$ cat src/rtl/alu_pkg.sv
// Shared types for the pipelined ALU: opcode encoding and flag bit positions.
package alu_pkg;

  typedef enum logic [2:0] {
    ALU_ADD = 3'b000,
    ALU_SUB = 3'b001,
    ALU_AND = 3'b010,
    ALU_OR  = 3'b011,
    ALU_XOR = 3'b100,
    ALU_SHL = 3'b101,
    ALU_SHR = 3'b110,
    ALU_SRA = 3'b111
  } alu_op_e;

  localparam int FLAG_Z = 0;
  localparam int FLAG_N = 1;
  localparam int FLAG_V = 2;
  localparam int FLAG_C = 3;

endpackage

$ cat src/rtl/alu_core.sv
// Combinational ALU datapath: result and {C,V,N,Z} flags from (a, b, opcode).
// Flag logic is built only when ALU_PIPE_FLAGS_EN is defined; otherwise flags are 0.
module alu_core
  import alu_pkg::*;
#(
  parameter int WIDTH = 8,
  parameter int SHW   = $clog2(WIDTH)
) (
  input  logic [WIDTH-1:0] a,
  input  logic [WIDTH-1:0] b,
  input  alu_op_e          opcode,
  output logic [WIDTH-1:0] result,
  output logic [3:0]       flags
);

  logic [SHW-1:0] shamt;
  assign shamt = b[SHW-1:0];

  // NOTE: every output of an always_comb gets a default first so no path leaves it unassigned (no latch).
  always_comb begin
    result = '0;
    case (opcode)
      ALU_ADD: result = a + b;
      ALU_SUB: result = a - b;
      ALU_AND: result = a & b;
      ALU_OR:  result = a | b;
      ALU_XOR: result = a ^ b;
      ALU_SHL: result = a << shamt;
      ALU_SHR: result = a >> shamt;
      ALU_SRA: result = WIDTH'($signed(a) >>> shamt);
      default: result = '0;
    endcase
  end

`ifdef ALU_PIPE_FLAGS_EN
  always_comb begin
    flags = '0;
    case (opcode)
      ALU_ADD: begin
        // A wrapped sum is smaller than either addend exactly when bit WIDTH carried out.
        flags[FLAG_C] = (result < a);
        flags[FLAG_V] = (a[WIDTH-1] == b[WIDTH-1]) && (result[WIDTH-1] != a[WIDTH-1]);
      end
      ALU_SUB: begin
        flags[FLAG_C] = (a < b);
        flags[FLAG_V] = (a[WIDTH-1] != b[WIDTH-1]) && (result[WIDTH-1] != a[WIDTH-1]);
      end
      default: ;
    endcase
    flags[FLAG_N] = result[WIDTH-1];
    flags[FLAG_Z] = (result == '0);
  end
`else
  assign flags = 4'b0000;
`endif

endmodule

$ cat src/rtl/alu_pipe.sv
// Two-stage valid/ready pipelined ALU: S1 registers operands, S2 registers result and flags.
// Optional flag generation via ALU_PIPE_FLAGS_EN (flags read 0 when undefined).
module alu_pipe
  import alu_pkg::*;
#(
  parameter  int WIDTH = 8,
  localparam int SHW   = $clog2(WIDTH)
) (
  input  logic             clk,
  input  logic             rst_n,
  input  logic             in_valid,
  output logic             in_ready,
  input  logic [WIDTH-1:0] a,
  input  logic [WIDTH-1:0] b,
  input  logic [2:0]       opcode,
  output logic             out_valid,
  input  logic             out_ready,
  output logic [WIDTH-1:0] result,
  output logic [3:0]       flags
);

  logic             v1, v2;
  logic             s1_ready, s2_ready;
  logic [WIDTH-1:0] a1, b1;
  alu_op_e          op1;
  logic [WIDTH-1:0] core_result, res2;
  logic [3:0]       core_flags, flags2;

  // A stage can take a new beat when it is empty or its contents move on this cycle.
  assign s2_ready = !v2 || out_ready;
  assign s1_ready = !v1 || s2_ready;
  assign in_ready = s1_ready;

  // NOTE: data registers are reset too, because result/flags must read 0 during reset.
  // NOTE: sequential state uses non-blocking assignments so all stages update from pre-edge values.
  always_ff @(posedge clk or negedge rst_n) begin
    if (!rst_n) begin
      v1  <= 1'b0;
      a1  <= '0;
      b1  <= '0;
      op1 <= ALU_ADD;
    end else if (s1_ready) begin
      v1 <= in_valid;
      if (in_valid) begin
        a1  <= a;
        b1  <= b;
        op1 <= alu_op_e'(opcode);
      end
    end
  end

  alu_core #(
    .WIDTH (WIDTH),
    .SHW   (SHW)
  ) u_core (
    .a      (a1),
    .b      (b1),
    .opcode (op1),
    .result (core_result),
    .flags  (core_flags)
  );

  // Result/flags only load when a beat moves in, so they hold steady while stalled.
  always_ff @(posedge clk or negedge rst_n) begin
    if (!rst_n) begin
      v2     <= 1'b0;
      res2   <= '0;
      flags2 <= '0;
    end else if (s2_ready) begin
      v2 <= v1;
      if (v1) begin
        res2   <= core_result;
        flags2 <= core_flags;
      end
    end
  end

  assign out_valid = v2;
  assign result    = res2;
  assign flags     = flags2;

endmodule
$ cat config.mk
export PLATFORM = asap7
export DESIGN_NAME = alu_pipe
export DESIGN_NICKNAME = d
export VERILOG_FILES = /design/src/rtl/alu_pkg.sv /design/src/rtl/alu_core.sv /design/src/rtl/alu_pipe.sv
export SDC_FILE = /design/constraint.sdc
export NUM_CORES = 1
export LEC_CHECK = 0
export BUFFER_PORTS_ARGS = -buffer_cell BUFx2_ASAP7_75t_R
export CELL_PAD_IN_SITES_DETAIL_PLACEMENT = 2
export CELL_PAD_IN_SITES_GLOBAL_PLACEMENT = 2
export CORE_MARGIN = 2
export CORE_UTILIZATION = 40
export CORNER = WC
export DETAILED_ROUTE_END_ITERATION = 16
export PLACE_DENSITY_LB_ADDON = 0.2
export RECOVER_POWER = 25
export SLEW_MARGIN = 20
export SYNTH_ARGS = -nofsm -noshare
export SYNTH_HDL_FRONTEND = slang
export SYNTH_HIERARCHICAL = 1
export SYNTH_MINIMUM_KEEP_SIZE = 0
export SYNTH_SLANG_ARGS = --single-unit
$ cat constraint.sdc
# times in ps, capacitances in fF
create_clock -name clk -period 1543 [get_ports clk]
set_input_delay 462.9 -clock clk [delete_from_list [all_inputs] [get_ports clk]]
set_output_delay 462.9 -clock clk [all_outputs]
set_load 2 [all_outputs]
==> implementation parameters, run 1 <==
Parameter                              Value

Drt
  Routed wl M3    634 um
  DRC violation count after routing    0
  Total length of routed M4 wires    83 um
  Max layer used    M5
  DR vias/cell    7.181
  Vias    3935
  M2 wire length    497 um
  1st-iter DRT viols    96
  Total length of routed wires    1247 um
  Detailed Routing Iterations Pass 1    4
  Detail Route Antenna Nets    0
  Post-detailed-route wirelength per cell    2.276 um

Power
  Switching fraction of total power    39.09%
  Sequential group share of total power    23.4%
  Power dissipated by switching net loads    40.78 uW
  Static leakage    0.5059 uW
  Worst ir drop on vdd    0.8397 mV
  Power density over the cells    1922 mW/mm2
  Combinational group share of total power    61.1%
  Cell internal pwr    63.05 uW
  Clk network pwr share    15.4%

Yosys
  Most frequent cell after synthesis    INVx1
  Dominant synthesized flop cell    DFFASRHQNx1
  Sequential-to-total area share from yosys stat    25.27%
  Fraction of synthesized cell area taken by the top area cell type    25.27%
  Area fraction in compound gates after synthesis    31.15%
  Yosys reg bits    33
  Top post-synthesis cells by area    DFFASRHQNx1 25%, AO21x1 7.4%, NOR2x1 6.4%
  Combined area of all synthesized cells    49.51 um2
  Dominant cell type by area after synthesis    DFFASRHQNx1
  Xor-xnor portion of the synthesized cell area    5.889%
  Number of synthesis warnings    33
  Count of cell types in the netlist    41
  Simple-Gate Fraction of Synth Area    24.85%
  Syn Inst Count    419
  Post-synthesis average cell area    0.1182 um2
  Combinational family with the most area after synthesis    compound AO/OA/AOI/OAI gates
  Post-synth top cells    53 x INVx1, 42 x AO21x1, 36 x NOR2x1, 33 x DFFASRHQNx1
  Ys async rst share    100.0%
  Adder and majority gate portion of the synthesized area    1.207%

Clock network
  CTS tree    built
  Hold-fix buffers, CTS    0
  Post-CTS clock slew at the launch and capture registers of the worst setup and hold paths    30 ps
  Gates resized, CTS repair    0
  Root Buffer    BUFx4
  Longest Clk Path Bufs    2
  Clock latency on the worst-skew pair    80 ps
  Number of levels in the clock H-tree    2
  Buffers inserted during post-CTS setup optimization    0
  Cts bufs inserted    5
  Number of sinks on the clock net    33

Cells and area
  Total non-filler cell area in the finished layout    54.30 um2
  Post-synthesis to final-layout area growth    9.658%
  Final Util    45.41%
  Number of antenna cells inserted    0
  Share of post-route cells with drive strength above 1    33.97%
  Final layout net count    491

Setup path
  Cells traversed along the worst timing path    BUFx2 -> OR3x1 -> BUFx2
  Worst setup EP type    output port
  CP startpoint kind    primary input
  Maximum cell stage delay along the critical path    46 ps
  Cell repeated most along the worst path    BUFx2
  Cell with the biggest individual delay on the critical path    OR3x1
  Family with the most delay on the worst path    buffers and inverters
  Required time reported for the critical path endpoint    1080 ps
  Critical path class    primary input to output port
  Largest fanout on the critical path    3
  Buf+Inv Stages, Crit Path    2
  Data arrival time of the worst path    576 ps

Worst hold path
  Hold crit path type    flop to flop

STA
  Final Cycle Share    67.32%
  Clock tree skew after final layout    5.812 ps
  Count of endpoints failing setup in the final report    0
  TNS Setup    0 ps
  Number of slew-limit violations in the final report    0
  Timing-limited maximum frequency    962.8 MHz
  Endpoints failing hold    0
  Minimum clock period after layout    1039 ps
  Worst-case headroom to the max-slew limit    28.92%
  Unrepaired setup endpoints after global routing    no
  Slew at the pin with the worst max-slew slack    227.5 ps

Floorplanning
  Die width    15.13 um
  Die footprint    228.8 um2
  Vert. Die Dim    15.13 um
  Placement row count    40
  Core Area    119.6 um2
  Initial core utilization    41.41%
  Boundary Pins    37

Global route
  First-pass GRT wire length    1991 um
  Via count of the first global-routing pass    3904
  Total global routing overflow    0
  Maximum number of pins on one net before global-route repair    34
  Overall routing resource usage    6.613%

Placed design
  Global placement routability congestion    0.5862
  Total placed instance area    53.07 um2
  Port Buffer Count    36
  Detailed Place HPWL    957.5 um

Run
  Maximum Capacitance Violations    0

Status
  Result of the run    completed
## power by group through the flow
stage	sequential (uW)	clock [uW]	combinational, uW
3_3_place_gp	24.8	0	62.8
2_1_floorplan	24.4	0	55.7
6_report	24.4	16.1	63.8
3_5_place_dp	24.9	0	63.6
4_1_cts	24.5	16.4	63.8
5_1_grt	24.7	17.1	67.3
## final timing paths
path / start / to / slack [ps] / cells after the start
max: out_ready / in_ready / 504 / 3
min: result[0] / result[0] / 105 / 2
max reg2reg: op1[1] / result[6] / 740 / 12
min reg2reg: result[0] / result[0] / 105 / 2
max in group asynchronous: rst_n / b1[0] / 1068 / 1
min in group asynchronous: rst_n / result[1] / 419 / 1
## state kept, by name (all words and copies together), names as in the netlist
name and count:
op1 3, v1 1, flags 4, a1 8, b1 8, out_valid 1
result 8
## worst min-delay path, delay by kind of cell, from the launching register on
family          cells  cell delay, ps
flops               1              80
compound gates      1              36
buf+inv             1              16
## cells in the final DEF (no fill, tap or decap), types with 3 or more instances in the layout
master	Yosys	routed
AND2x2	24	24
AND3x1	14	14
AND4x1	4	4
AO21x1	42	42
AO21x2	11	11
AO221x1	11	11
AO31x2	4	4
AO32x1	13	13
BUFx2	28	42
BUFx4	0	5
DFFASRHQNx1	33	33
INVx1	53	53
MAJx2	3	3
NAND2x1	16	16
NOR2x1	36	36
OA211x2	7	7
OA21x2	28	28
OA22x2	3	3
OAI21x1	5	5
OR2x2	6	6
OR3x1	25	25
OR4x1	7	7
TIEHIx1	1	33
TIELOx1	1	4
XNOR2x2	9	9
XOR2x2	7	7
## final cells by class
type | instances | area, um2
fill | 839 | 65.26
multi-input combinational | 293 | 31.24
sequential | 33 | 12.51
timing repair buffer | 43 | 3.222
inverter | 54 | 2.377
tap | 80 | 2.333
tie | 37 | 1.618
clock buffer | 8 | 0.9914
## cells by family after synthesis
| logic type | count (synthesis) |
|---|---|
| buffers and inverters | 91 |
| and+or+nand+nor | 136 |
| xor gates and xnor gates | 18 |
| other | 2 |
| adders and majority gates | 4 |
| DFF | 33 |
| AOI/OAI and AO/OA | 135 |
## metrics by stage
| step | worst slack, ps | total power [uW] | hold WS [ps] | cells |
|---|---|---|---|---|
| 6_report | 504.3 | 104.3 | 105.3 | 548 |
| 5_1_grt | 499.3 | 109.1 | 110.0 | 548 |
| 4_1_cts | 502.9 | 104.7 | 106.5 | 546 |
| 3_5_place_dp | 503.0 | 88.54 | 105.8 | 538 |
| 3_3_place_gp | 505.6 | 87.56 | 105.8 | 538 |
| 2_1_floorplan | 566.2 | 80.10 | 107.8 | 454 |
## layer usage
layer | vias to the layer above | GRT usage, %
M1 | 1498 | -
M2 | 2215 | 14.63
M3 | 191 | 14.19
M4 | 31 | 1.630
M5 | 0 | 1.351
M6 | 0 | 0
M7 | - | 0
Note: power is estimated with default switching activity, not from simulation.
==> run 2, diff against run 1 <==
--- a/config.mk
+++ b/config.mk
@@ -9,7 +9,7 @@
 export CELL_PAD_IN_SITES_DETAIL_PLACEMENT = 2
 export CELL_PAD_IN_SITES_GLOBAL_PLACEMENT = 2
 export CORE_MARGIN = 2
-export CORE_UTILIZATION = 40
+export CORE_UTILIZATION = 39
 export CORNER = WC
 export DETAILED_ROUTE_END_ITERATION = 16
 export PLACE_DENSITY_LB_ADDON = 0.2
==> constraint.sdc (replaced) <==
# times in ps, capacitances in fF
create_clock -name clk -period 985 [get_ports clk]
set_input_delay 295.5 -clock clk [delete_from_list [all_inputs] [get_ports clk]]
set_output_delay 295.5 -clock clk [all_outputs]
set_load 2 [all_outputs]
==> run 2 against run 1 <==
Compared with the run above:
- combinational power is 56% higher
- worst hold slack better by 0.21 ps
- highest routed layer unchanged
- cell count is 0.55% higher
- critical path type is now flop to flop
- utilization is 1.5 points lower
- critical path depth is 9 higher
- via count hardly changed
- flip-flop and latch count stayed put
==> implementation parameters, run 2 (synthesis gave the netlist of run 1 again) <==
Parameter                              Value

Global route
  Maximum number of pins on one net before global-route repair    34
  M2 Track Usage GR    14.36%
  Layer with the highest usage after global routing    M3
  Via count of the first global-routing pass    3861
  Total global routing overflow    0
  First-pass GRT wire length    2021 um
  GR Util M3    14.68%
  Overall routing resource usage    6.734%
  M4 Usage GRT    2.050%

Drt
  Detail Route Antenna Nets    0
  Post-detailed-route wirelength per cell    2.347 um
  Detailed Routing Iterations Pass 1    4
  Vias    3932
  DRC violation count after routing    0
  1st-iter DRT viols    98
  DR vias/cell    7.136
  Total length of routed wires    1293 um

Clock network
  Root Buffer    BUFx4
  Number of sinks on the clock net    33
  Number of levels in the clock H-tree    2
  CTS tree    built
  Cts bufs inserted    5
  Post-CTS clock slew at the launch and capture registers of the worst setup and hold paths    31 ps
  Hold-fix buffers, CTS    0
  Buffers inserted during post-CTS setup optimization    0
  Clock latency on the worst-skew pair    79 ps
  Longest Clk Path Bufs    2
  Gates resized, CTS repair    0

Floorplanning
  Initial core utilization    40.01%
  Vert. Die Dim    15.27 um
  Placement row count    41
  Die width    15.27 um
  Die footprint    233.1 um2
  Core Area    123.7 um2
  Boundary Pins    37

Setup path
  Largest fanout on the critical path    13
  CP startpoint kind    flop
  Data arrival time of the worst path    836 ps
  Family with the most delay on the worst path    compound AO/OA/AOI/OAI gates
  Cells traversed along the worst timing path    INVx1 -> NOR2x1 -> AND2x2 -> OAI21x1 -> FAx1 -> AO32x1 -> AO21x1 -> AO32x1 -> XNOR2x1 -> AO21x2 -> OR3x1 -> OA21x2
  Cell repeated most along the worst path    AO32x1
  Required time reported for the critical path endpoint    1058 ps
  Maximum cell stage delay along the critical path    108 ps
  Cell with the biggest individual delay on the critical path    NOR2x1
  Worst setup EP type    flop
  Critical path class    flop to flop
  Buf+Inv Stages, Crit Path    1

STA
  Worst hold slack across all endpoints    105.5 ps
  Endpoints failing hold    0
  Count of endpoints failing setup in the final report    0
  Number of slew-limit violations in the final report    0
  Timing-limited maximum frequency    1311 MHz
  Slew at the pin with the worst max-slew slack    223.1 ps
  Unrepaired setup endpoints after global routing    no
  Worst-case headroom to the max-slew limit    30.28%
  Minimum clock period after layout    763.0 ps
  Final Cycle Share    77.46%
  Min setup slack post-route    222.0 ps
  TNS Setup    0 ps
  Clock tree skew after final layout    5.103 ps

Cells and area
  Share of post-route cells with drive strength above 1    34.12%
  Most common cell after layout, fill and taps aside    INVx1
  Final layout net count    492
  Post-synthesis to final-layout area growth    9.746%
  Commonest cells after routing, fill and taps aside    53 x INVx1, 45 x BUFx2, 42 x AO21x1
  Number of antenna cells inserted    0
  Final Non-Filler Cells    551

Power
  Power density over the cells    3002 mW/mm2
  Worst ir drop on vdd    1.411 mV
  Static leakage    0.5043 uW

Placed design
  Global placement routability congestion    0.6084
  Number of cells in the design after placement    543
  Port Buffer Count    36
  Setup Slack @ Placement    231.4 ps
  Detailed Place HPWL    1027 um

Status
  Result of the run    completed

Run
  Maximum Capacitance Violations    0

Worst hold path
  Hold crit path type    flop to flop
run 2: changes by cell type in the layout (fill, tap and decap cells not counted):
cell	before	now
BUFx2	42	45
BUFx4f	2	0
run 2: worst paths after layout:
path	from	end	cells past startpoint	slack, ps
max in group asynchronous	rst_n	b1[3]	1	678
worst max-delay path	op1[1]	result[6]	12	222
worst min register to register	result[1]	result[1]	2	106
worst max register to register	op1[1]	result[6]	12	222
worst min-delay path	result[1]	result[1]	2	106
min in group asynchronous	rst_n	flags[0]	1	250
run 2: worst reg2reg max path, stage by stage, from the launching register on:
cell and delay (ps):
DFFASRHQNx1 103, INVx1 79, NOR2x1 109, AND2x2 78, OAI21x1 34, FAx1 49
AO32x1 66, AO21x1 47, AO32x1 52, XNOR2x1 32, AO21x2 36, OR3x1 44
OA21x2 28
run 2: per-stage QoR:
step           cell area, um2  power, uW  utilization [%]
6_report                54.34      163.1            43.91
5_1_grt                 54.34      170.1            43.91
4_1_cts                 54.34      164.2            43.91
3_5_place_dp            53.35      138.7            43.11
3_3_place_gp            53.35      137.5            43.11
2_1_floorplan           51.04      125.2                -
run 2: layout make-up:
type | count | area [um2]
repair buffers | 44 | 3.208
inverters | 54 | 2.377
flip-flops and latches | 33 | 12.51
tie cells | 37 | 1.618
clock buffers | 8 | 0.9914
multi-input cells | 293 | 31.24
fillers | 865 | 69.40
well taps | 82 | 2.391
run 2: power breakdown:
group          switching (uW)  total, uW  leakage [uW]  internal, uW
logic                    50.2       99.7         0.405          49.1
clock network            10.7       25.3        0.0177          14.6
registers                3.14       38.2        0.0812          34.9
run 2: routing by layer:
metal / wire, um / vias to the layer above
M7: 0 / -
M5: 36 / 0
M2: 509 / 2239
M3: 663 / 162
M1: - / 1500
M6: 0 / 0
M4: 83 / 31
==> run 3, diff against run 2 <==
==> constraint.sdc (replaced) <==
# times in ps, capacitances in fF
create_clock -name clk -period 730 [get_ports clk]
set_input_delay 219 -clock clk [delete_from_list [all_inputs] [get_ports clk]]
set_output_delay 219 -clock clk [all_outputs]
set_load 2 [all_outputs]
==> run 3 against run 2 <==
Compared with the run above:
- critical path depth did not move
- cell count rose by 1.1%
- die area is the same
- wire length unchanged
- via count increased by 0.84%
- largest power group unchanged
- worst hold slack got worse by 0.52 ps
- clock-buffer cell count stayed put
- setup slack worse by 170 ps
- combinational power rose by 36%
- clock skew up 0.14 ps
- sequential power grew 35%
- first-iteration DRC count shrank 10%
- critical endpoint unchanged
==> implementation parameters, run 3 (synthesis gave the netlist of run 1 again) <==
Parameter                              Value

Power
  Cell internal pwr    135.4 uW
  Combinational group share of total power    60.9%
  Switching fraction of total power    38.98%
  Static leakage    0.5134 uW
  Worst ir drop on vdd    2.169 mV
  Power density over the cells    4058 mW/mm2
  Clk network pwr share    16.0%
  Power dissipated by switching net loads    86.84 uW
  Sequential group share of total power    23.1%

Setup path
  CP startpoint kind    flop
  Buf+Inv Stages, Crit Path    2
  Worst setup EP type    flop
  Maximum cell stage delay along the critical path    102 ps
  Data arrival time of the worst path    724 ps
  Required time reported for the critical path endpoint    780 ps
  Critical path class    flop to flop
  Cells traversed along the worst timing path    INVx1 -> INVx1 -> AOI22x1 -> OAI21x1 -> FAx1 -> AO32x1 -> AO21x1 -> AO32x1 -> XNOR2x1 -> AO21x2 -> OR3x1 -> OA21x2
  Largest fanout on the critical path    9
  Cell with the biggest individual delay on the critical path    DFFASRHQNx1
  Family with the most delay on the worst path    compound AO/OA/AOI/OAI gates

Drt
  Total length of routed wires    1293 um
  Vias    3965
  Total length of routed M4 wires    110 um
  Detail Route Antenna Nets    0
  Detailed Routing Iterations Pass 1    4
  Routed wl M3    662 um
  DRC violation count after routing    0
  1st-iter DRT viols    88
  M2 wire length    493 um
  DR vias/cell    7.118
  Post-detailed-route wirelength per cell    2.321 um

Clock network
  Cts bufs inserted    5
  Hold-fix buffers, CTS    0
  Number of sinks on the clock net    33
  Gates resized, CTS repair    0
  Clock latency on the worst-skew pair    79 ps
  Post-CTS clock slew at the launch and capture registers of the worst setup and hold paths    33 ps
  Number of levels in the clock H-tree    2
  CTS tree    built
  Root Buffer    BUFx4
  Buffers inserted during post-CTS setup optimization    0
  Longest Clk Path Bufs    2

Status
  Result of the run    completed

Cells and area
  Post-synthesis to final-layout area growth    10.87%
  Share of post-route cells with drive strength above 1    34.95%
  Final layout net count    498
  Most common cell after layout, fill and taps aside    INVx1
  Register area    12.51 um2
  Filler Cell Count    850
  Commonest cells after routing, fill and taps aside    53 x INVx1, 49 x BUFx2, 42 x AO21x1
  Final Util    44.36%
  Area of the multi-input gates    31.24 um2
  Number of antenna cells inserted    0

Run
  Maximum Capacitance Violations    0

Global route
  Via count of the first global-routing pass    3835
  Maximum number of pins on one net before global-route repair    34
  First-pass GRT wire length    2019 um
  Total global routing overflow    0
  Overall routing resource usage    6.699%

STA
  Timing-limited maximum frequency    1484 MHz
  Number of slew-limit violations in the final report    0
  Minimum clock period after layout    673.7 ps
  Slew at the pin with the worst max-slew slack    227.5 ps
  Worst-case headroom to the max-slew limit    28.91%
  Final Cycle Share    92.28%
  Clock tree skew after final layout    5.245 ps
  Unrepaired setup endpoints after global routing    no
  Endpoints failing hold    0
  TNS Setup    0 ps
  Count of endpoints failing setup in the final report    0

Worst hold path
  Hold crit path type    flop to flop

Floorplanning
  Vert. Die Dim    15.27 um
  Core Area    123.7 um2
  Die footprint    233.1 um2
  Placement row count    41
  Boundary Pins    37
  Die width    15.27 um
  Initial core utilization    40.01%

Placed design
  Global placement routability congestion    0.5870
  Port Buffer Count    36
  Detailed Place HPWL    1014 um
run 3: cell types whose count changed in the layout (fill, tap and decap cells not counted):
cell	change
BUFx10	-1
BUFx5	+1
BUFx8	+2
BUFx2	+4
run 3: stage by stage:
stage | hold slack [ps] | instance area, um2 | worst slack, ps | cells | total power, uW
final | 105.0 | 54.89 | 56.34 | 557 | 222.8
after global routing | 108.5 | 54.89 | 30.17 | 557 | 232.0
after floorplan | 107.8 | 51.04 | 140.7 | 454 | 168.8
after detailed placement | 105.8 | 53.83 | 66.63 | 549 | 187.7
after CTS | 106.4 | 54.89 | 58.80 | 557 | 223.8
after global placement | 105.8 | 53.83 | 89.02 | 549 | 186.4
run 3: power groups by stage:
stage               Combinational (uW)  Sequential, uW  Clock, uW
floorplan                          117            51.6          0
global placement                   134            52.4          0
detailed placement                 135            52.6          0
CTS                                136            51.7       36.2
global route                       143            51.9       37.5
finish                             136            51.5       35.7
run 3: worst paths after layout:
path / from / endpoint / slack [ps] / depth (start not counted)
min in group asynchronous: rst_n / flags[0] / 175 / 1
max in group asynchronous: rst_n / b1[0] / 499 / 1
worst max register to register: b1[0] / result[6] / 56 / 12
worst max-delay path: b1[0] / result[6] / 56 / 12
worst min-delay path: flags[1] / flags[1] / 105 / 2
worst min register to register: flags[1] / flags[1] / 105 / 2
run 3: layout make-up:
| cell class | instances | share of cell area, % |
|---|---|---|
| multi-input cells | 293 | 56.92 |
| flip-flops and latches | 33 | 22.79 |
| repair buffers | 50 | 6.720 |
| well taps | 82 | 4.356 |
| inverters | 54 | 4.329 |
| tie cells | 37 | 2.948 |
| clock buffers | 8 | 1.939 |
run 3: worst reg2reg max path, delay by kind of cell, from the launching register on:
family	cells	stage delay, ps
flip-flops	1	102
AO/OA/AOI/OAI	7	301
AND/OR/NAND/NOR	1	23
XOR/XNOR	1	36
adder cells (fa/ha/maj)	1	60
buffers and inverters	2	124
run 3: per-layer routing:
layer	up-vias	GRT usage [%]	part of all wire, %
M1	1513	-	-
M2	2226	14.37	38
M3	201	14.93	51
M4	25	1.913	8.5
M5	0	0.9536	2.0
M6	0	0	0
M7	-	0	0
